Note: the PDK is modified. The flow below ran on IHP SG13G2 with a modified .lib file, in which the cells' delays, pin capacitances and power were randomly rescaled. The results are therefore not those of the original IHP SG13G2. The other PDK files (.lef, .gds, wire RC) are unchanged.

--- src/rtl/uart_program_loader.sv ---
// UART 8N1 program loader: receives a length-prefixed image, packs little-endian
// 32-bit words into RAM and holds the CPU in reset until the image is complete.
module uart_program_loader #(
   parameter int CLKS_PER_BIT = 868,
   parameter int ADDR_WIDTH   = 14
) (
   input  logic                  clk,
   input  logic                  reset,
   input  logic                  rxd,
   output logic                  mem_we,
   output logic [ADDR_WIDTH-1:0] mem_addr,
   output logic [31:0]           mem_wdata,
   output logic                  cpu_reset,
   output logic                  busy,
   output logic                  frame_err
);

   localparam int            CW   = $clog2(CLKS_PER_BIT);
   localparam logic [CW-1:0] FULL = CW'(CLKS_PER_BIT - 1);
   localparam logic [CW-1:0] HALF = CW'(CLKS_PER_BIT / 2 - 1);

   typedef enum logic [2:0] {RX_IDLE, RX_START, RX_DATA, RX_STOP, RX_WAIT} rx_state_t;
   typedef enum logic [1:0] {S_LEN0, S_LEN1, S_DATA, S_DONE} ld_state_t;

   rx_state_t       r_rx_state, w_rx_next;
   ld_state_t       r_ld_state, w_ld_next;
   logic            r_rx_meta, r_rx_sync;
   logic [CW-1:0]   r_clk_cnt;
   logic [2:0]      r_bit_idx;
   logic [7:0]      r_shift;
   logic            r_rx_valid;
   logic [7:0]      r_rx_byte;
   logic            r_frame_err;
   logic            w_tick;

   logic [15:0]           r_len;
   logic [15:0]           r_word_cnt;
   logic [1:0]            r_byte_cnt;
   logic [23:0]           r_word;
   logic                  r_mem_we;
   logic [ADDR_WIDTH-1:0] r_mem_addr;
   logic [31:0]           r_mem_wdata;
   logic                  r_cpu_reset;
   logic                  w_word_done;

   // NOTE: the synchronizer resets to the idle (high) level so reset release
   // never looks like a start bit.
   always_ff @(posedge clk or negedge reset) begin
      if (!reset) begin
         r_rx_meta <= 1'b1;
         r_rx_sync <= 1'b1;
      end else begin
         r_rx_meta <= rxd;
         r_rx_sync <= r_rx_meta;
      end
   end

   // NOTE: every combinational output gets a default first so no latch is inferred.
   always_comb begin
      w_rx_next = r_rx_state;
      w_tick    = 1'b0;
      case (r_rx_state)
         RX_IDLE:  if (!r_rx_sync) w_rx_next = RX_START;
         RX_START: if (r_clk_cnt == HALF) begin
                      w_tick    = 1'b1;
                      w_rx_next = r_rx_sync ? RX_IDLE : RX_DATA;
                   end
         RX_DATA:  if (r_clk_cnt == FULL) begin
                      w_tick = 1'b1;
                      if (r_bit_idx == 3'd7) w_rx_next = RX_STOP;
                   end
         RX_STOP:  if (r_clk_cnt == FULL) begin
                      w_tick    = 1'b1;
                      w_rx_next = r_rx_sync ? RX_IDLE : RX_WAIT;
                   end
         RX_WAIT:  if (r_rx_sync) w_rx_next = RX_IDLE;
         default:  w_rx_next = RX_IDLE;
      endcase
   end

   always_ff @(posedge clk or negedge reset) begin
      if (!reset) begin
         r_rx_state  <= RX_IDLE;
         r_clk_cnt   <= '0;
         r_bit_idx   <= '0;
         r_shift     <= '0;
         r_rx_valid  <= 1'b0;
         r_rx_byte   <= '0;
         r_frame_err <= 1'b0;
      end else begin
         r_rx_state <= w_rx_next;
         r_rx_valid <= 1'b0;
         if (w_tick || r_rx_state == RX_IDLE || r_rx_state == RX_WAIT) r_clk_cnt <= '0;
         else                                                          r_clk_cnt <= r_clk_cnt + 1'b1;
         if (w_tick && r_rx_state == RX_DATA) begin
            r_shift   <= {r_rx_sync, r_shift[7:1]};
            r_bit_idx <= r_bit_idx + 3'd1;
         end
         if (w_tick && r_rx_state == RX_STOP) begin
            if (r_rx_sync) begin
               r_rx_valid <= 1'b1;
               r_rx_byte  <= r_shift;
            end else begin
               r_frame_err <= 1'b1;
            end
         end
      end
   end

   always_comb begin
      w_ld_next   = r_ld_state;
      w_word_done = 1'b0;
      case (r_ld_state)
         S_LEN0: if (r_rx_valid) w_ld_next = S_LEN1;
         S_LEN1: if (r_rx_valid) w_ld_next = ({r_rx_byte, r_len[7:0]} == 16'd0) ? S_DONE : S_DATA;
         S_DATA: if (r_rx_valid && r_byte_cnt == 2'd3) begin
                    w_word_done = 1'b1;
                    if (r_word_cnt + 16'd1 == r_len) w_ld_next = S_DONE;
                 end
         default: w_ld_next = S_DONE;
      endcase
   end

   always_ff @(posedge clk or negedge reset) begin
      if (!reset) begin
         r_ld_state  <= S_LEN0;
         r_len       <= '0;
         r_word_cnt  <= '0;
         r_byte_cnt  <= '0;
         r_word      <= '0;
         r_mem_we    <= 1'b0;
         r_mem_addr  <= '0;
         r_mem_wdata <= '0;
         r_cpu_reset <= 1'b0;
      end else begin
         r_ld_state  <= w_ld_next;
         r_mem_we    <= w_word_done;
         r_cpu_reset <= (r_ld_state == S_DONE);
         if (r_rx_valid) begin
            case (r_ld_state)
               S_LEN0: r_len[7:0] <= r_rx_byte;
               S_LEN1: begin
                  r_len[15:8] <= r_rx_byte;
                  r_word_cnt  <= '0;
                  r_byte_cnt  <= '0;
               end
               S_DATA: begin
                  if (w_word_done) begin
                     r_mem_wdata <= {r_rx_byte, r_word};
                     r_mem_addr  <= r_word_cnt[ADDR_WIDTH-1:0];
                     r_word_cnt  <= r_word_cnt + 16'd1;
                     r_byte_cnt  <= '0;
                  end else begin
                     case (r_byte_cnt)
                        2'd0:    r_word[7:0]   <= r_rx_byte;
                        2'd1:    r_word[15:8]  <= r_rx_byte;
                        default: r_word[23:16] <= r_rx_byte;
                     endcase
                     r_byte_cnt <= r_byte_cnt + 2'd1;
                  end
               end
               default: ;
            endcase
         end
      end
   end

   assign mem_we    = r_mem_we;
   assign mem_addr  = r_mem_addr;
   assign mem_wdata = r_mem_wdata;
   assign cpu_reset = r_cpu_reset;
   assign busy      = (r_ld_state != S_DONE);
   assign frame_err = r_frame_err;

endmodule

--- config.mk ---
export PLATFORM = ihp-sg13g2
export DESIGN_NAME = uart_program_loader
export DESIGN_NICKNAME = d
export VERILOG_FILES = /design/src/rtl/uart_program_loader.sv
export SDC_FILE = /design/constraint.sdc
export NUM_CORES = 1
export LEC_CHECK = 0
export BUFFER_PORTS_ARGS = -buffer_cell sg13g2_buf_2
export CAP_MARGIN = 20
export CORE_MARGIN = 25
export CORE_UTILIZATION = 45
export CTS_BUF_LIST = sg13g2_buf_8
export DETAILED_ROUTE_END_ITERATION = 8
export GPL_ROUTABILITY_DRIVEN = 0
export GPL_TIMING_DRIVEN = 0
export LIB_FILES = /design/modified/sg13g2_stdcell_typ_1p20V_25C.lib
export SLEW_MARGIN = 20
export SYNTH_ARGS = -nofsm -noshare
export SYNTH_HDL_FRONTEND = slang
export SYNTH_SLANG_ARGS = --single-unit
--- constraint.sdc ---
create_clock -name clk -period 4.25 [get_ports clk]
set_clock_uncertainty 0.05 [all_clocks]
set_input_delay 0.6375 -clock clk [delete_from_list [all_inputs] [get_ports clk]]
set_output_delay 0.6375 -clock clk [all_outputs]
set_load 0.02 [all_outputs]
--- ihp-sg13g2_excerpts/config.mk ---
# Some lines of ihp-sg13g2/config.mk
# A value set with ?= is a default, which the design's own settings replace.
export DONT_USE_CELLS += \
sg13g2_lgcp_1 \
sg13g2_sighold \
sg13g2_slgcp_1 \
sg13g2_dfrbp_2
export IO_PLACER_V ?= Metal2
export IO_PLACER_H ?= Metal3
export CORE_MARGIN ?= 17.5
export PLACE_DENSITY ?= 0.65
export MIN_ROUTING_LAYER    ?= Metal2
export MAX_ROUTING_LAYER    ?= Metal5
--- ihp-sg13g2_excerpts/tech.lef ---
# Some lines of ihp-sg13g2/lef/sg13g2_tech.lef
LAYER Metal2
  TYPE ROUTING ;
  DIRECTION VERTICAL ;
  PITCH 0.48 ;
  WIDTH 0.20 ;
END Metal2
LAYER Metal3
  TYPE ROUTING ;
  DIRECTION HORIZONTAL ;
  PITCH 0.42 ;
  WIDTH 0.20 ;
END Metal3
LAYER Metal4
  TYPE ROUTING ;
  DIRECTION VERTICAL ;
  PITCH 0.48 ;
  WIDTH 0.20 ;
END Metal4
LAYER Metal5
  TYPE ROUTING ;
  DIRECTION HORIZONTAL ;
  PITCH 0.42 ;
  WIDTH 0.20 ;
END Metal5
# Some lines of ihp-sg13g2/lef/sg13g2_stdcell.lef
SITE CoreSite
  CLASS CORE ;
  SIZE 0.48 BY 3.78 ;
END CoreSite
--- ihp-sg13g2_excerpts/setRC.tcl ---
# Some lines of ihp-sg13g2/setRC.tcl
# Resistance in kohm and capacitance in pF, per um of wire. Final timing uses extracted values instead.
set_layer_rc -layer Metal2 -resistance 2.53519E-03 -capacitance 1.69121E-04
set_layer_rc -layer Metal3 -resistance 1.54329E-03 -capacitance 1.82832E-04
set_layer_rc -layer Metal4 -resistance 6.31424E-04 -capacitance 1.66454E-04
set_layer_rc -layer Metal5 -resistance 6.84051E-04 -capacitance 8.57431E-05
set_wire_rc -signal -resistance 2.07259E-03 -capacitance 1.73072E-04
set_wire_rc -clock -resistance 2.48603E-03 -capacitance 1.44812E-04
--- ihp-sg13g2_excerpts/modified/cells.lib ---
/* Modified .lib (not the original IHP SG13G2 values) */
/* Excerpt of the modified library that the flow read. Cells: for some kinds of gate, the type with
   the most total area after synthesis of the first run. It also covers part of the worst setup path
   after layout of the first run. Some of that path's arcs have their delay table, with only the
   index points near the path's slews and loads. Of an arc's conditions, only those that set its
   delay on the path are kept. Further tables are examples, with their first few index points only.
   Everything else is left out. */
/* /design/modified/sg13g2_stdcell_typ_1p20V_25C.lib (modified) */
library (sg13g2_stdcell_typ_1p20V_25C) {
  delay_model : table_lookup;
  capacitive_load_unit (1,pf);
  leakage_power_unit : "1pW";
  time_unit : "1ns";
  voltage_unit : "1V";
  nom_voltage : 1.2;
  power_lut_template (POWER_7x7ds1) {
    variable_1 : input_transition_time;
    variable_2 : total_output_net_capacitance;
  }
  lu_table_template (TIMING_DELAY_7x7ds1) {
    variable_1 : input_net_transition;
    variable_2 : total_output_net_capacitance;
  }
  power_lut_template (passive_POWER_7x1ds1) {
    variable_1 : input_transition_time;
  }
  cell (sg13g2_a21oi_1) {
    area : 9.072;
    cell_leakage_power : 153.399;
    pin (Y) {
      direction : "output";
      function : "!((A1*A2)+B1)";
      max_capacitance : 0.3;
      timing () {
        related_pin : "A1";
        timing_sense : negative_unate;
        timing_type : combinational;
        cell_rise (TIMING_DELAY_7x7ds1) {
          index_1 ("0.0186, 0.0966, 0.174");
          index_2 ("0.001, 0.0234, 0.039");
          values ( \
            "0.0370591, 0.141175, 0.212301", \
            "0.0573918, 0.166818, 0.238279", \
            "0.0685219, 0.188377, 0.260747" \
          );
        }
      }
    }
    pin (A1) {
      direction : "input";
      capacitance : 0.00343587;
    }
    pin (A2) {
      direction : "input";
      capacitance : 0.00347642;
    }
    pin (B1) {
      direction : "input";
      capacitance : 0.00328125;
    }
  }
  cell (sg13g2_and2_1) {
    area : 9.072;
    cell_leakage_power : 149.995;
    pin (X) {
      direction : "output";
      function : "(A*B)";
      max_capacitance : 0.3;
      timing () {
        related_pin : "A";
        timing_sense : positive_unate;
        timing_type : combinational;
        cell_rise (TIMING_DELAY_7x7ds1) {
          index_1 ("0.0186, 0.0966");
          index_2 ("0.001, 0.0234, 0.039");
          values ( \
            "0.0974573, 0.198571, 0.262814", \
            "0.144776, 0.24732, 0.311452" \
          );
        }
      }
    }
    pin (A) {
      direction : "input";
      capacitance : 0.00226288;
    }
    pin (B) {
      direction : "input";
      capacitance : 0.00225715;
    }
  }
  cell (sg13g2_buf_1) {
    area : 7.2576;
    cell_leakage_power : 92.6663;
    pin (X) {
      direction : "output";
      function : "A";
      max_capacitance : 0.3;
      timing () {
        related_pin : "A";
        timing_sense : positive_unate;
        timing_type : combinational;
        cell_rise (TIMING_DELAY_7x7ds1) {
          index_1 ("0.0186, 0.0966, 0.174");
          index_2 ("0.001, 0.0234, 0.039, 0.0648");
          values ( \
            "0.0670962, 0.155675, 0.214503, 0.311606", \
            "0.112015, 0.201458, 0.260381, 0.357332", \
            "0.140114, 0.230552, 0.289363, 0.386477" \
          );
        }
      }
    }
    pin (A) {
      direction : "input";
      capacitance : 0.00205968;
    }
  }
  cell (sg13g2_buf_2) {
    area : 9.072;
    pin (X) {
      direction : "output";
      function : "A";
      max_capacitance : 0.6;
      timing () {
        related_pin : "A";
        timing_sense : positive_unate;
        timing_type : combinational;
        cell_rise (TIMING_DELAY_7x7ds1) {
          index_1 ("0.174, 0.3294, 0.6408");
          index_2 ("0.001, 0.0468, 0.078");
          values ( \
            "0.15894, 0.257079, 0.316188", \
            "0.206269, 0.310118, 0.368264", \
            "0.271265, 0.388461, 0.445997" \
          );
        }
      }
    }
    pin (A) {
      direction : "input";
      capacitance : 0.00238353;
    }
  }
  cell (sg13g2_buf_8) {
    area : 23.5872;
    pin (X) {
      direction : "output";
      function : "A";
      max_capacitance : 2.4;
      timing () {
        related_pin : "A";
        timing_sense : positive_unate;
        timing_type : combinational;
        cell_rise (TIMING_DELAY_7x7ds1) {
          index_1 ("0.0186, 0.0966");
          index_2 ("0.001, 0.1872, 0.312");
          values ( \
            "0.075425, 0.17376, 0.23298", \
            "0.126466, 0.226388, 0.285408" \
          );
        }
      }
    }
    pin (A) {
      direction : "input";
      capacitance : 0.00779486;
    }
  }
  cell (sg13g2_dfrbpq_1) {
    area : 48.9888;
    cell_leakage_power : 643.25;
    pin (Q) {
      direction : "output";
      function : "IQ";
      max_capacitance : 0.3;
      timing () {
        related_pin : "CLK";
        timing_sense : non_unate;
        timing_type : rising_edge;
        cell_rise (TIMING_DELAY_7x7ds1) {
          index_1 ("0.0186, 0.0966");
          index_2 ("0.001, 0.0234, 0.039");
          values ( \
            "0.14537, 0.206047, 0.246331", \
            "0.180311, 0.241523, 0.281915" \
          );
        }
      }
    }
    pin (CLK) {
      direction : "input";
      capacitance : 0.00290816;
      internal_power () {
        rise_power (passive_POWER_7x1ds1) {
          index_1 ("0.0186, 0.0966, 0.174");
          values ( \
            "0.0111573, 0.0107671, 0.0107938" \
          );
        }
      }
    }
    pin (D) {
      direction : "input";
      capacitance : 0.0014906;
    }
    pin (RESET_B) {
      direction : "input";
      capacitance : 0.00534099;
    }
    ff (IQ,IQN) {
      clear : "RESET_B'";
      clocked_on : "CLK";
      next_state : "D";
    }
  }
  cell (sg13g2_inv_1) {
    area : 5.4432;
    cell_leakage_power : 56.7029;
    pin (Y) {
      direction : "output";
      function : "!(A)";
      max_capacitance : 0.3;
      timing () {
        related_pin : "A";
        timing_sense : negative_unate;
        timing_type : combinational;
        cell_rise (TIMING_DELAY_7x7ds1) {
          index_1 ("0.0186, 0.0966, 0.174");
          index_2 ("0.001, 0.0234");
          values ( \
            "0.0193308, 0.0798031", \
            "0.0374434, 0.119736", \
            "0.0464917, 0.151368" \
          );
        }
      }
    }
    pin (A) {
      direction : "input";
      capacitance : 0.00344094;
    }
  }
  cell (sg13g2_mux2_1) {
    area : 18.144;
    cell_leakage_power : 332.558;
    pin (X) {
      direction : "output";
      function : "(!S*A0)+(S*A1)";
      max_capacitance : 0.3;
      timing () {
        related_pin : "S";
        timing_sense : negative_unate;
        timing_type : combinational;
        when : "(A0 * !A1)";
        cell_fall (TIMING_DELAY_7x7ds1) {
          index_1 ("0.3294, 0.6408");
          index_2 ("0.001, 0.0234");
          values ( \
            "0.228258, 0.295558", \
            "0.273785, 0.34111" \
          );
        }
      }
      internal_power () {
        related_pin : "S";
        rise_power (POWER_7x7ds1) {
          index_1 ("0.0186, 0.0966");
          index_2 ("0.001, 0.0234, 0.039");
          values ( \
            "0.0126167, 0.0131457, 0.013184", \
            "0.0124897, 0.012992, 0.0130731" \
          );
        }
      }
    }
    pin (A0) {
      direction : "input";
      capacitance : 0.00325324;
    }
    pin (A1) {
      direction : "input";
      capacitance : 0.00337499;
    }
    pin (S) {
      direction : "input";
      capacitance : 0.00590886;
    }
  }
  cell (sg13g2_nand2_1) {
    area : 7.2576;
    cell_leakage_power : 98.3072;
    pin (Y) {
      direction : "output";
      function : "!(A*B)";
      max_capacitance : 0.3;
    }
    pin (A) {
      direction : "input";
      capacitance : 0.00291479;
    }
    pin (B) {
      direction : "input";
      capacitance : 0.0030079;
    }
  }
  cell (sg13g2_nand2b_1) {
    area : 9.072;
    pin (Y) {
      direction : "output";
      function : "!(!A_N*B)";
      max_capacitance : 0.3;
      timing () {
        related_pin : "A_N";
        timing_sense : positive_unate;
        timing_type : combinational;
        cell_rise (TIMING_DELAY_7x7ds1) {
          index_1 ("0.0966, 0.174, 0.3294");
          index_2 ("0.001, 0.0234");
          values ( \
            "0.122181, 0.216624", \
            "0.152259, 0.247566", \
            "0.194642, 0.293151" \
          );
        }
      }
    }
    pin (A_N) {
      direction : "input";
      capacitance : 0.0022646;
    }
    pin (B) {
      direction : "input";
      capacitance : 0.00305562;
    }
  }
  cell (sg13g2_nor2_1) {
    area : 7.2576;
    cell_leakage_power : 132.678;
    pin (Y) {
      direction : "output";
      function : "!(A+B)";
      max_capacitance : 0.3;
      timing () {
        related_pin : "A";
        timing_sense : negative_unate;
        timing_type : combinational;
        cell_rise (TIMING_DELAY_7x7ds1) {
          index_1 ("0.0186, 0.0966");
          index_2 ("0.001, 0.0234, 0.039");
          values ( \
            "0.0612439, 0.252459, 0.383536", \
            "0.0957915, 0.297898, 0.429417" \
          );
        }
      }
    }
    pin (A) {
      direction : "input";
      capacitance : 0.00328393;
    }
    pin (B) {
      direction : "input";
      capacitance : 0.00315258;
    }
  }
  cell (sg13g2_o21ai_1) {
    area : 9.072;
    cell_leakage_power : 191.226;
    pin (Y) {
      direction : "output";
      function : "!((A1+A2)*B1)";
      max_capacitance : 0.3;
      timing () {
        related_pin : "A1";
        timing_sense : negative_unate;
        timing_type : combinational;
        cell_rise (TIMING_DELAY_7x7ds1) {
          index_1 ("0.0186, 0.0966, 0.174");
          index_2 ("0.001, 0.0234");
          values ( \
            "0.05481, 0.183374", \
            "0.0781856, 0.209946", \
            "0.0933849, 0.232687" \
          );
        }
      }
      internal_power () {
        related_pin : "B1";
        rise_power (POWER_7x7ds1) {
          index_1 ("0.0186, 0.0966, 0.174");
          index_2 ("0.001, 0.0234, 0.039");
          values ( \
            "0.00198506, 0.00258703, 0.00257809", \
            "0.00180529, 0.00231037, 0.00235605", \
            "0.00197909, 0.00214082, 0.00230064" \
          );
        }
      }
    }
    pin (A1) {
      direction : "input";
      capacitance : 0.00448416;
    }
    pin (A2) {
      direction : "input";
      capacitance : 0.004443;
    }
    pin (B1) {
      direction : "input";
      capacitance : 0.00426881;
    }
  }
  cell (sg13g2_or3_1) {
    area : 12.7008;
    cell_leakage_power : 151.185;
    pin (X) {
      direction : "output";
      function : "(A+B+C)";
      max_capacitance : 0.3;
      timing () {
        related_pin : "C";
        timing_sense : positive_unate;
        timing_type : combinational;
        cell_rise (TIMING_DELAY_7x7ds1) {
          index_1 ("0.0186, 0.0966, 0.174, 0.3294");
          index_2 ("0.001, 0.0234, 0.039");
          values ( \
            "0.0552714, 0.120072, 0.16251", \
            "0.0907943, 0.156475, 0.199047", \
            "0.113112, 0.179953, 0.222754", \
            "0.144531, 0.214805, 0.257003" \
          );
        }
      }
    }
    pin (A) {
      direction : "input";
      capacitance : 0.0025164;
    }
    pin (B) {
      direction : "input";
      capacitance : 0.0024518;
    }
    pin (C) {
      direction : "input";
      capacitance : 0.00233099;
    }
  }
  cell (sg13g2_xnor2_1) {
    area : 14.5152;
    cell_leakage_power : 272.674;
    pin (Y) {
      direction : "output";
      function : "!(A^B)";
      max_capacitance : 0.3;
      timing () {
        related_pin : "A";
        timing_sense : non_unate;
        timing_type : combinational;
        cell_rise (TIMING_DELAY_7x7ds1) {
          index_1 ("0.0186, 0.0966");
          index_2 ("0.001, 0.0234, 0.039");
          values ( \
            "0.0614676, 0.210649, 0.312272", \
            "0.0925897, 0.246999, 0.349033" \
          );
        }
      }
    }
    pin (A) {
      direction : "input";
      capacitance : 0.00517205;
    }
    pin (B) {
      direction : "input";
      capacitance : 0.00468125;
    }
  }
}
# results with the modified .lib
-- After elaboration in Yosys (flattened, before gate mapping)
Index checks and enable logic that the tools add are counted.
- add/sub/neg operators: 4
- bitwise operators: 3
- equality and inequality tests: 25
- reduce and logical (&&, ||, !) cells: 24
- multiplexer cells: 27
- operators with widths (operator ; count):
    16-bit case mux with 2 select lines ; 1
    2-bit != test, second input constant ; 12
    3-bit 2-to-1 mux ; 7
    16-bit by 1-bit adder with 16-bit output, second input constant ; 1
    16-bit == test ; 1
    16-bit logical NOT ; 1
    16-bit 2-to-1 mux ; 1
    4-bit AND reduction ; 4
    3-bit case mux with 5 select lines ; 1
    2-bit 2-to-1 mux ; 6
    10-bit by 1-bit adder with 10-bit output, second input constant ; 1
    10-bit == test, second input constant ; 1
    10-bit by 9-bit == test with 1-bit output, second input constant ; 1
    10-bit 2-to-1 mux ; 1
    2-bit AND reduction ; 5
    1-bit 2-to-1 mux ; 7
    2-bit == test, second input constant ; 3
    3-bit by 2-bit == test with 1-bit output, second input constant ; 2
    3-bit == test, second input constant ; 2
    2-bit case mux with 3 select lines ; 1
    3-bit AND reduction ; 2
    6-bit AND reduction ; 1
    2-bit by 1-bit == test with 1-bit output, second input constant ; 2
    2-bit logical NOT ; 2
    other kinds (11) ; 17
- output and inout bits: 50
- input bits: 3
- bits in registers: 144
- logic and storage cells: 104

-- Logic depth before layout (Yosys ltp)
Gate-level depths: netlist of the first run.
- depth in word-level cells: 6
- depth in mapped cells: 9
- gate-level depth less buffers: 6

-- Worst setup path before layout of the first run
Ideal clock, no wire load.
- kind: reg2reg
- start: reg r_word_cnt[6]
- end: reg r_ld_state[0]
- library setup time: 0.119 ns
- arrival: 1.657 ns
- buffers on the path: 2
- clock period less this slack: 1.826 ns
- stages on the path, launching flop included: 9
- required time: 4.081 ns
- path slack: 2.424 ns
- cells stage by stage: dfrbpq_1 > buf_16 > nand4_1 > buf_4 > nor4_2 > a21o_1 > and4_1 > nand4_1 > o21ai_1
- cells in the longest elaborated chain, start to end: 4
- RTL lines (item ; RTL line ; RTL):
    start: declaration ; 37 ; logic [15:0] r_word_cnt;
    start signal: assignment ; 151 ; r_word_cnt <= r_word_cnt + 16'd1;
    16-bit by 1-bit adder with 16-bit output ; 118 ; if (r_word_cnt + 16'd1 == r_len) w_ld_next = S_DONE;
    16-bit == test ; 118 ;
    2-bit != test (no source line) ; -- ;
    4-bit AND reduction (no source line) ; -- ;
    end signal: assignment ; 136 ; r_ld_state <= w_ld_next;
    end: declaration ; 26 ; ld_state_t r_ld_state, w_ld_next;
Every way passes these cells.
A chain may end at the register's enable or synchronous reset.

-- Worst setup path in the final report of the first run
- start: reg r_ld_state[0]
- end: reg r_mem_wdata[25] (netlist: mem_wdata[25])
- cells in the longest elaborated chain, start to end: 3
- RTL lines (item ; RTL line ; RTL):
    2-bit == test * ; 113, 140 ;
    1-bit 2-to-1 mux ; 113 ; case (r_ld_state)
    3-bit AND reduction (no source line) * ; -- ;
    end signal: assignment ; 149 ; r_mem_wdata <= {r_rx_byte, r_word};
    end: declaration ; 42 ; logic [31:0] r_mem_wdata;
Mark *: on every way between the ends. The rest lies on a longest branch, timed or not.

-- The excerpt's cells in the synthesized netlist of the first run
- cells by type (cell type ; count ; area (um2)):
    dfrbpq_1 ; 144 ; 7054.4
    mux2_1 ; 101 ; 1832.5
    o21ai_1 ; 40 ; 362.9
    xnor2_1 ; 19 ; 275.8
    nor2_1 ; 33 ; 239.5
    buf_1 ; 32 ; 232.2
    buf_8 ; 8 ; 188.7
    nand2_1 ; 25 ; 181.4
    nand2b_1 ; 16 ; 145.2
    inv_1 ; 20 ; 108.9
    a21oi_1 ; 10 ; 90.7
    buf_2 ; 9 ; 81.6
    and2_1 ; 8 ; 72.6
    or3_1 ; 2 ; 25.4
    types not in the excerpt (21) ; 100 ; 1246.4
    all cells ; 567 ; 12138.2

-- Worst setup path after layout of the first run, arc by arc
Extracted parasitics: loads include the wires, and delays are computed at the effective capacitance, not at the whole load.
- kind: reg2reg
- launch clock arrival: 0.4126 ns
- arcs (cell type ; timing arc ; edge in and out ; wire delay to the input (ns) ; slew at the input (ns) ; output load (pF) ; arc delay (ns)):
    dfrbpq_1 ; CLK->Q ; rise->rise ; 0.0000 ; 0.0347 ; 0.0093 ; 0.1752
    buf_8 ; A->X ; rise->rise ; 0.0001 ; 0.0442 ; 0.0145 ; 0.0994
    buf_1 ; A->X ; rise->rise ; 0.0001 ; 0.0295 ; 0.0360 ; 0.2092
    nand2b_1 ; A_N->Y ; rise->rise ; 0.0007 ; 0.2052 ; 0.0191 ; 0.2382
    or3_1 ; C->X ; rise->rise ; 0.0003 ; 0.1604 ; 0.0050 ; 0.1210
    buf_1 ; A->X ; rise->rise ; 0.0000 ; 0.0344 ; 0.0301 ; 0.1897
    buf_1 ; A->X ; rise->rise ; 0.0006 ; 0.1731 ; 0.0162 ; 0.2011
    buf_1 ; A->X ; rise->rise ; 0.0001 ; 0.1031 ; 0.0547 ; 0.3213
    buf_2 ; A->X ; rise->rise ; 0.0005 ; 0.3066 ; 0.0271 ; 0.2579
    buf_1 ; A->X ; rise->rise ; 0.0002 ; 0.0971 ; 0.0647 ; 0.3554
    mux2_1 ; S->X ; rise->fall ; 0.0026 ; 0.3608 ; 0.0033 ; 0.2398
- arrival: 2.8264 ns
- required time: 4.5016 ns
- path slack: 1.6752 ns

# results with the modified .lib
==> impl_results.md, run 1 <==
- Status: finished with violations
- Failing checks: fanout limit
- Slowest-stage cell, CP: buf_1
- Max FO, Critical Path: 8
- Worst Max-Slew Pin Slew: 0.6254 ns
- Worst-Skew Late Latency: 0.42 ns
- Clk pwr share: 40.9%
- CTS Sinks: 144
- Post-synth cell types: 35
- Die height: 214.2 µm
- Post-synth top area cell: dfrbpq_1
- Final ANT Viol Nets: 0
- Synth top area share: 58.12%
- Synth Warn #: 1
- Final min period: 2.575 ns
- Pwr Density: 234.8 mW/mm²
- Drt via density: 6.203
- Fmax achieved: 388.4 MHz
- Critical-path cell list: buf_8, buf_1, nand2b_1, or3_1, buf_1, buf_1, buf_1, buf_2, buf_1, mux2_1
- Drt first pass iters: 4
- WHS Path Cells: 0
- Worst EP arrival: 2.83 ns
- Dpl cell area: 0.01294 mm²
- Well Taps: 0
- Simple-Gate Fraction of Synth Area: 11.54%
- Total global routing track utilization: 6.366%
- Sw Share: 14.91%
- Top_reg_cell synth: dfrbpq_1
- Max cap viols: 0
- FF+latch area: 0.007054 mm²
- Post-CTS sizing: 0
- Syn Nets: 570
- # rows: 43
- Crit path largest cell delay: 0.36 ns
- Crit Path Class: reg2reg
- WL/cell: 29.03 µm
- Num CTS Buffers: 49
- Worst path top cell family by delay: buffers and inverters
- Vias in the first global route: 4,845
- Multi-input gate area: 0.004309 mm²
- Worst endpoint required time: 4.50 ns
- Clock root buffer: buf_8
- Post-detail-place hpwl: 15.59 mm
- DRC viols: 0
- Largest net degree at the start of global routing: 17
- Final Hold Viols: 0
- Post-synthesis compound-gate area fraction: 4.977%
- Setup TNS: 0 ns
- Hold Crit Class: reg2reg
- Sequential element share of the synthesized area: 58.12%
- P_int: 0.002832 W
- First-pass GRT wire length: 33.65 mm
- Post-CTS Setup Inserts: 0
- Peak supply drop: 8.176 mV
- Cell count after synthesis: 567
- Final slew viol count: 0
- Worst R2R Setup Slack: 1.68 ns
- Reg2reg path depth: 10
- Worst slew margin: 75.06%
- Hold-fix buffers, CTS: 0
- Vias: 4,522
- Main combinational cell family by area after synthesis: multiplexers
- Max-fanout violation count: 1
- Sw power: 0.0004964 W
- Area grow syn2layout: 16.82%
- Post-synthesis xor/xnor area fraction: 3.229%
- Worst hold start: r_rx_meta
- Hold EP: r_rx_sync
- Mux contribution to synthesized area: 15.76%
- Flop pwr share: 56.4%
- Crit path depth: 10
- Setup violations, final: 0
- Most Frequent Cell on Critical Path: buf_1
- Flops & latches, synth: 144
- DIE WIDTH: 214.2 µm
- Critical Path Start Type: flip-flop
- Inserted Diodes: 0
- WHS: 0.1313 ns
- Drt initial violations: 234
- CP bufs+invs: 7
- Mapped Avg Cell Area: 21.41 µm²
- Num ports: 53
- Fillers: 1,421
- Crit. End Element: flip-flop
- Post-Layout Inst Area: 0.01418 mm²
- Initial antenna violation count: 0
- Die area: 0.04590 mm²
- H-Tree Depth: 5
- Worst R2R Start: r_ld_state[0]
- Final Net Count: 718
- Comb pwr share: 2.6%
- Clk buf depth: 3
- RSZ-0062 raised after global routing: no
- Worst-path clk slew: 0.03 ns
- Share of layout cells above drive strength 1: 18.52%
- Lkg Pwr: 1045 nW
- Core Footprint: 0.02660 mm²
- Area of the mapped netlist: 0.01214 mm²
- CTS tree: built
- Final period utilization: 60.58%
- Initial Utilization: 45.63%
- IO buf count: 52
- GRT overflow: 0
- Critical R2R Capture: mem_wdata[25]
- Largest cells by area after synthesis: dfrbpq_1, mux2_1, o21ai_1
- Detailed Route WL: 21.16 mm
[Yosys cell counts, types with 7 or more instances]
master and count:
dfrbpq_1 144, nor4_1 9, nand4_1 12, and2_1 8, mux2_1 101, a21oi_1 10, xor2_1 8, buf_8 8
nor3_1 15, o21ai_1 40, nor2_1 33, buf_2 9, inv_1 20, buf_1 32, nand3_1 14, a21o_1 7
nand2b_1 16, xnor2_1 19, nand2_1 25
[power by group through the flow]
stage	Combinational [W]	Clock [W]	Sequential (W)
after floorplan	0.0000529	0	0.00190
after global placement	0.0000774	0	0.00191
after CTS	0.0000893	0.00137	0.00188
final	0.0000882	0.00136	0.00188
after detailed placement	0.0000886	0	0.00190
after global routing	0.0000990	0.00144	0.00188
[cells in the final DEF (no fill, tap or decap), types with 14 or more instances in the layout]
master	n
dfrbpq_1	144
mux2_1	101
buf_1	77
buf_2	61
buf_8	57
o21ai_1	40
inv_1	36
nor2_1	33
nand2_1	25
xnor2_1	19
nand2b_1	16
nor3_1	15
nand3_1	14
[state kept, by name, summed over array words and instances (netlist names), 3 cells and up]
name	count
r_clk_cnt	10
r_word_cnt	16
r_bit_idx	3
r_word	24
r_shift	8
r_len	16
r_rx_state	3
mem_wdata	32
r_rx_byte	8
mem_addr	14
[logic make-up (layout without fill, tap and decap cells)]
logic type / Yosys count / count (layout)
buf+inv: 76 / 238
compound gates: 62 / 62
mux: 105 / 105
xor+xnor: 27 / 27
simple gates: 153 / 153
flops: 144 / 144
[worst max path at each step]
stage               endpoint  slack [ns]          start
2_1_floorplan  r_ld_state[0]        2.42  r_word_cnt[6]
3_3_place_gp     mem_addr[0]        0.96          reset
3_5_place_dp   mem_wdata[30]        1.71  r_ld_state[0]
6_report       mem_wdata[25]        1.68  r_ld_state[0]
4_1_cts        r_word_cnt[6]        1.69  r_ld_state[0]
5_1_grt        r_word_cnt[6]        1.44  r_ld_state[1]
[layer usage]
layer / part of all wire [%] / wire length, µm / vias to the layer above / global-route usage (%)
Metal2: 59 / 12560 / 2091 / 17.07
Metal3: 39 / 8265 / 59 / 9.175
Metal5: 0 / 0 / - / 0
Metal1: - / - / 2372 / -
Metal4: 1.6 / 337 / 0 / 0.09641
[metrics by stage]
step                power (W)  utilization (%)  cells  setup WS [ns]
floorplan            0.001951                -    567          2.424
global placement     0.001986            47.40    619         0.9567
detailed placement   0.001988            48.63    664          1.712
CTS                  0.003342            53.30    729          1.691
global route         0.003417            53.30    729          1.444
finish               0.003329            53.30    729          1.675
[cell type report]
type	count	area share, %
clock inverters	16	0.6142
repair buffers	97	5.630
flip-flops and latches	144	49.75
inverters	20	0.7678
multi-input cells	347	30.39
plain buffers	56	4.696
clock buffers	49	8.151
No activity file was read; power rests on OpenSTA's default activity.
==> run 2, diff against run 1 <==
--- a/config.mk
+++ b/config.mk
@@ -14,6 +14,7 @@
 export GPL_ROUTABILITY_DRIVEN = 0
 export GPL_TIMING_DRIVEN = 0
 export LIB_FILES = /design/modified/sg13g2_stdcell_typ_1p20V_25C.lib
+export PLACE_DENSITY = 0.67
 export SLEW_MARGIN = 20
 export SYNTH_ARGS = -nofsm -noshare
 export SYNTH_HDL_FRONTEND = slang
==> constraint.sdc (replaced) <==
create_clock -name clk -period 2.2 [get_ports clk]
set_clock_uncertainty 0.05 [all_clocks]
set_input_delay 0.33 -clock clk [delete_from_list [all_inputs] [get_ports clk]]
set_output_delay 0.33 -clock clk [all_outputs]
set_load 0.02 [all_outputs]
# results with the modified .lib
==> impl_results.md, run 2 (synthesis results as in run 1) <==
- Status: finished with violations
- Failing checks: fanout limit
- Area grow syn2layout: 17.85%
- Setup violations, final: 0 (unchanged)
- Final slew viol count: 0 (unchanged)
- Hold EP: r_rx_sync
- Finished Layout Cells: 739 (+1.4%)
- Reg2reg path depth: 10 (unchanged)
- Crit path largest cell delay: 0.22 ns (-0.14 ns)
- H-Tree Depth: 5 (unchanged)
- Post-detail-place hpwl: 15.19 mm (-2.6%)
- Most common cell after layout, fill and taps aside: dfrbpq_1
- WHS Path Cells: 0 (unchanged)
- Core Util, Final: 53.77% (+0.47 points)
- # rows: 43 (unchanged)
- Pre-CTS WS: -0.3273 ns (-2.039 ns)
- Sw power: 0.0009327 W (+88%)
- Multi-input gate area: 0.004309 mm² (unchanged)
- Detailed Route WL: 20.92 mm (-1.2%)
- Max FO, Critical Path: 8 (unchanged)
- Die height: 214.2 µm (unchanged)
- Well Taps: 0 (unchanged)
- Comb pwr share: 2.7% (about the same)
- Total global routing track utilization: 6.215% (-0.15 points)
- Worst-Skew Late Latency: 0.42 ns (about the same)
- Drt initial violations: 272 (+16%)
- Initial Utilization: 45.63% (unchanged)
- Hold Crit Class: reg2reg
- Core Footprint: 0.02660 mm² (unchanged)
- Fmax achieved: 481.4 MHz (+24%)
- FF+latch area: 0.007054 mm² (unchanged)
- Die area: 0.04590 mm² (unchanged)
- Crit Path Class: reg2reg
- WL/cell: 28.31 µm (-2.5%)
- Peak supply drop: 3.725 mV (-54%)
- Setup ws final: 0.1225 ns (-1.553 ns)
- Critical R2R Capture: mem_addr[1]
- Most Frequent Cell on Critical Path: buf_2
- Post-placement cell count: 664 (unchanged)
- Final min period: 2.077 ns (-0.4973 ns)
- First-pass GRT wire length: 32.68 mm (-2.9%)
- Worst path top cell family by delay: buffers and inverters
- DR WL Metal3: 8.291 mm (+0.31%)
- Largest net degree at the start of global routing: 17 (unchanged)
- Crit. End Element: flip-flop
- IO buf count: 52 (unchanged)
- CTS Sinks: 144 (unchanged)
- Final Hold Viols: 0 (unchanged)
- Max-fanout violation count: 1 (unchanged)
- Worst endpoint required time: 2.46 ns (-2.04 ns)
- Num ports: 53 (unchanged)
- Final ANT Viol Nets: 0 (unchanged)
- Critical Path Start Type: flip-flop
- Sw Share: 14.56% (-0.35 points)
- Worst slew margin: 83.51% (+8.5 points)
- Worst Max-Slew Pin Slew: 0.4134 ns (-0.2120 ns)
- DRC viols: 0 (unchanged)
- Worst R2R Start: r_ld_state[0]
- Drt first pass iters: 4 (unchanged)
- GRT overflow: 0 (unchanged)
- Critical-path cell list: buf_8, buf_2, nand2b_1, or3_1, buf_1, buf_1, buf_2, buf_2, buf_4, mux2_1
- Final Net Count: 728 (+1.4%)
- CP bufs+invs: 7 (unchanged)
- Worst-path clk slew: 0.04 ns (about the same)
- Clk buf depth: 3 (unchanged)
- Max cap viols: 0 (unchanged)
- Metal4 routed WL: 579 µm (+72%)
- Share of layout cells above drive strength 1: 19.89% (+1.4 points)
- Inserted Diodes: 0 (unchanged)
- Worst hold start: r_rx_meta
- Fillers: 1,414 (-0.49%)
- Slowest-stage cell, CP: buf_2
- Num CTS Buffers: 49 (unchanged)
- Worst R2R Setup Slack: 0.12 ns (-1.55 ns)
- Clock root buffer: buf_8
- Dpl cell area: 0.01294 mm² (unchanged)
- Clk pwr share: 40.7% (-0.2 points)
- Vias in the first global route: 4,817 (-0.58%)
- P_int: 0.005472 W (+93%)
- Lkg Pwr: 1041 nW (-0.40%)
- Initial antenna violation count: 0 (unchanged)
- RSZ-0062 raised after global routing: no
- Pwr Density: 447.8 mW/mm² (+91%)
- Flop pwr share: 56.7% (+0.3 points)
- Number of flip-flops in the largest register: 32 (unchanged)
- Metal2 WL: 12.05 mm (-4.1%)
- CTS tree: built
- Commonest cells after routing, fill and taps aside: dfrbpq_1, mux2_1, buf_1
- Worst EP arrival: 2.33 ns (-0.50 ns)
- Post-Layout Inst Area: 0.01430 mm² (+0.88%)
- Vias: 4,602 (+1.8%)
- DIE WIDTH: 214.2 µm (unchanged)
- Drt via density: 6.227 (+0.39%)
- Final period utilization: 94.43% (+34 points)
-- run 2: cell count changes in the layout (fill, tap and decap cells not counted), sizes merged --
| cell | change |
|---|---|
| buf | +9 |
| dlygate4sd3 | +1 |
-- run 2: worst max path at each step --
| stage | startpoint | endpoint | slack (ns) | cells past startpoint |
|---|---|---|---|---|
| 3_5_place_dp | r_ld_state[0] | r_word_cnt[6] | -0.33 | 11 |
| 5_1_grt | r_ld_state[0] | mem_wdata[30] | 0.003 | 10 |
| 4_1_cts | r_word_cnt[3] | r_ld_state[0] | 0.01 | 9 |
| 6_report | r_ld_state[0] | mem_addr[1] | 0.12 | 10 |
| 3_3_place_gp | reset | mem_addr[3] | -0.78 | 1 |
| 2_1_floorplan | r_word_cnt[6] | r_ld_state[0] | 0.37 | 8 |
-- run 2: cell type report --
type | count | area share (%)
buffer | 56 | 4.655
clock buffer | 49 | 8.080
clock inverter | 16 | 0.6088
inverter | 20 | 0.7610
multi-input combinational | 347 | 30.12
sequential | 144 | 49.32
timing repair buffer | 107 | 6.456
-- run 2: worst reg2reg max path, stage by stage (launching register included) --
cell	delay (ns)
dfrbpq_1	0.18
buf_8	0.10
buf_2	0.16
nand2b_1	0.17
or3_1	0.10
buf_1	0.18
buf_1	0.18
buf_2	0.22
buf_2	0.21
buf_4	0.22
mux2_1	0.19
-- run 2: layer usage --
metal / share of wire, % / track usage, % / vias up
Metal3: 40 / 9.220 / 76
Metal2: 58 / 16.09 / 2133
Metal4: 2.8 / 0.3278 / 0
Metal5: 0 / 0 / -
Metal1: - / - / 2393
-- run 2: repair_timing --
| item | in CTS | in global routing |
|---|---|---|
| endpoints found under the hold margin | 1 | 0 |
| setup buffers | 4 | 5 |
| gates cloned | 0 | 0 |
| gates resized for setup | 9 | 5 |
| pin swaps | 1 | 2 |
| hold buffers | 1 | 0 |
| endpoints found under the setup margin | 40 | 40 |
-- run 2: per-stage QoR --
step	setup TNS, ns	total power (W)	hold WS [ns]
after floorplan	0	0.003769	0.1206
final	0	0.006405	0.1311
after global routing	0	0.006584	0.1349
after detailed placement	-9.109	0.003839	0.1254
after CTS	0	0.006445	0.1337
after global placement	-106.57	0.003836	0.1221
-- run 2: power groups by stage --
stage	Clock, W	Combinational, W	Sequential [W]
2_1_floorplan	0	0.000102	0.00367
3_3_place_gp	0	0.000149	0.00369
3_5_place_dp	0	0.000170	0.00367
4_1_cts	0.00264	0.000172	0.00363
5_1_grt	0.00277	0.000188	0.00363
6_report	0.00261	0.000171	0.00363
==> run 3, diff against run 2 <==
--- a/config.mk
+++ b/config.mk
@@ -14,7 +14,7 @@
 export GPL_ROUTABILITY_DRIVEN = 0
 export GPL_TIMING_DRIVEN = 0
 export LIB_FILES = /design/modified/sg13g2_stdcell_typ_1p20V_25C.lib
-export PLACE_DENSITY = 0.67
+export PLACE_DENSITY = 0.79
 export SLEW_MARGIN = 20
 export SYNTH_ARGS = -nofsm -noshare
 export SYNTH_HDL_FRONTEND = slang
# results with the modified .lib
==> impl_results.md, run 3 (synthesis results as in run 1) <==
- Detailed Route WL: 21.15 mm (+1.1%)
- Status: finished with violations
- Pwr Total: 0.006439 W (+0.52%)
- Final min period: 2.067 ns (-0.01067 ns)
- Clock root buffer: buf_8
- GRT overflow: 0 (unchanged)
- Final period utilization: 93.95% (-0.49 points)
- Vias: 4,680 (+1.7%)
- Max cap viols: 0 (unchanged)
- Failing checks: fanout limit
- Core Util, Final: 53.72% (about the same)
- Post-detail-place hpwl: 15.20 mm (about the same)
- Initial Utilization: 45.63% (unchanged)
- Die area: 0.04590 mm² (unchanged)
- Fillers: 1,397 (-1.2%)
- CTS Sinks: 144 (unchanged)
- Area grow syn2layout: 17.74% (about the same)
- Num CTS Buffers: 49 (unchanged)
- Setup violations, final: 0 (unchanged)
- Number of flip-flops in the largest register: 32 (unchanged)
- Inserted Diodes: 0 (unchanged)
- Total global routing track utilization: 6.260% (+0.045 points)
- Max-fanout violation count: 1 (unchanged)
- Core Footprint: 0.02660 mm² (unchanged)
- Drt first pass iters: 5 (+1)
- Initial antenna violation count: 0 (unchanged)
- Crit Path Class: reg2reg
- # rows: 43 (unchanged)
- Worst Max-Slew Pin Slew: 0.4116 ns (-0.001856 ns)
- Num ports: 53 (unchanged)
- RSZ-0062 raised after global routing: no
- Hold Crit Class: reg2reg
- Final Net Count: 726 (-0.27%)
- Worst-Skew Late Latency: 0.42 ns (about the same)
- Drt initial violations: 401 (+47%)
- WL/cell: 28.70 µm (+1.4%)
- Max FO, Critical Path: 8 (unchanged)
- Lkg Pwr: 1040 nW (about the same)
- Pwr Density: 450.5 mW/mm² (+0.61%)
- First-pass GRT wire length: 33.19 mm (+1.6%)
- Die height: 214.2 µm (unchanged)
- Peak supply drop: 6.393 mV (+72%)
- Critical Path Start Type: flip-flop
- Share of layout cells above drive strength 1: 20.08% (+0.19 points)
- Final slew viol count: 0 (unchanged)
- Multi-input gate area: 0.004309 mm² (unchanged)
- DIE WIDTH: 214.2 µm (unchanged)
- Final ANT Viol Nets: 0 (unchanged)
- IO buf count: 52 (unchanged)
- Drt via density: 6.350 (+2.0%)
- Worst slew margin: 83.59% (about the same)
- Commonest cells after routing, fill and taps aside: dfrbpq_1, mux2_1, buf_1
- DRC viols: 0 (unchanged)
- H-Tree Depth: 5 (unchanged)
- Worst-path clk slew: 0.04 ns (about the same)
- Most common cell after layout, fill and taps aside: dfrbpq_1
- FF+latch area: 0.007054 mm² (unchanged)
- Largest net degree at the start of global routing: 17 (unchanged)
- Vias in the first global route: 4,798 (-0.39%)
- Fmax achieved: 483.8 MHz (+0.52%)
- Final Hold Viols: 0 (unchanged)
- Clk buf depth: 3 (unchanged)
- Worst EP arrival: 2.32 ns (about the same)
- Well Taps: 0 (unchanged)
- CTS tree: built
- Setup TNS: 0 ns (unchanged)
- Worst endpoint required time: 2.46 ns (about the same)
- Crit. End Element: flip-flop
==> run 3: changes by cell type in the layout (fill, tap and decap cells not counted), sizes merged <==
cell	delta
buf	-2
==> run 3: cell type report <==
class	count	share of cell area, %
flip-flops and latches	144	49.36
multi-input cells	347	30.15
clock buffers	49	8.087
repair buffers	105	6.373
plain buffers	56	4.659
inverters	20	0.7617
clock inverters	16	0.6094
==> run 3: path summary, 6_finish.rpt <==
path	from	end	slack [ns]	depth (start not counted)
max	r_ld_state[0]	mem_wdata[30]	0.13	10
min	r_rx_meta	r_rx_sync	0.13	0
max reg2reg	r_ld_state[0]	mem_wdata[30]	0.13	10
min reg2reg	r_rx_meta	r_rx_sync	0.13	0
max in group asynchronous	reset	mem_wdata[14]	0.83	5
min in group asynchronous	reset	mem_wdata[15]	0.57	3
==> run 3: what timing repair did <==
| action | 4_1_cts | 5_1_grt |
|---|---|---|
| cloned | 0 | 0 |
| setup buffers | 4 | 3 |
| setup endpoints to repair | 36 | 40 |
| hold buffers | 1 | 0 |
| resized for setup | 7 | 8 |
| hold endpoints to repair | 1 | 0 |
| pin swaps | 1 | 2 |
==> run 3: per-stage QoR <==
step	hold WS, ns	setup WS, ns	instance area, µm²	cells
2_1_floorplan	0.1206	0.3741	12140	567
3_3_place_gp	0.1222	-0.6964	12610	619
3_5_place_dp	0.1212	-0.3293	12940	664
4_1_cts	0.1303	0.01670	14240	734
5_1_grt	0.1454	0.002688	14290	737
6_report	0.1304	0.1332	14290	737
==> run 3: layer usage <==
metal / track usage (%) / vias up / wire length [µm]
Metal1: - / 2395 / -
Metal2: 16.38 / 2148 / 11700
Metal3: 9.220 / 137 / 8666
Metal4: 0.2410 / 0 / 784
Metal5: 0 / - / 0
==> run 3: report_power, final <==
group          internal, W  total, W  switching (W)
clock network      0.00179   0.00263       0.000843
registers          0.00361   0.00363      0.0000170
logic            0.0000681  0.000174       0.000106
==> run 3: critical path, stage by stage (launching register included) <==
cell and delay, ns:
dfrbpq_1 0.18, buf_8 0.10, buf_2 0.16, nand2b_1 0.16
or3_1 0.09, buf_1 0.17, buf_1 0.18, buf_2 0.22
buf_2 0.19, buf_2 0.24, mux2_1 0.20
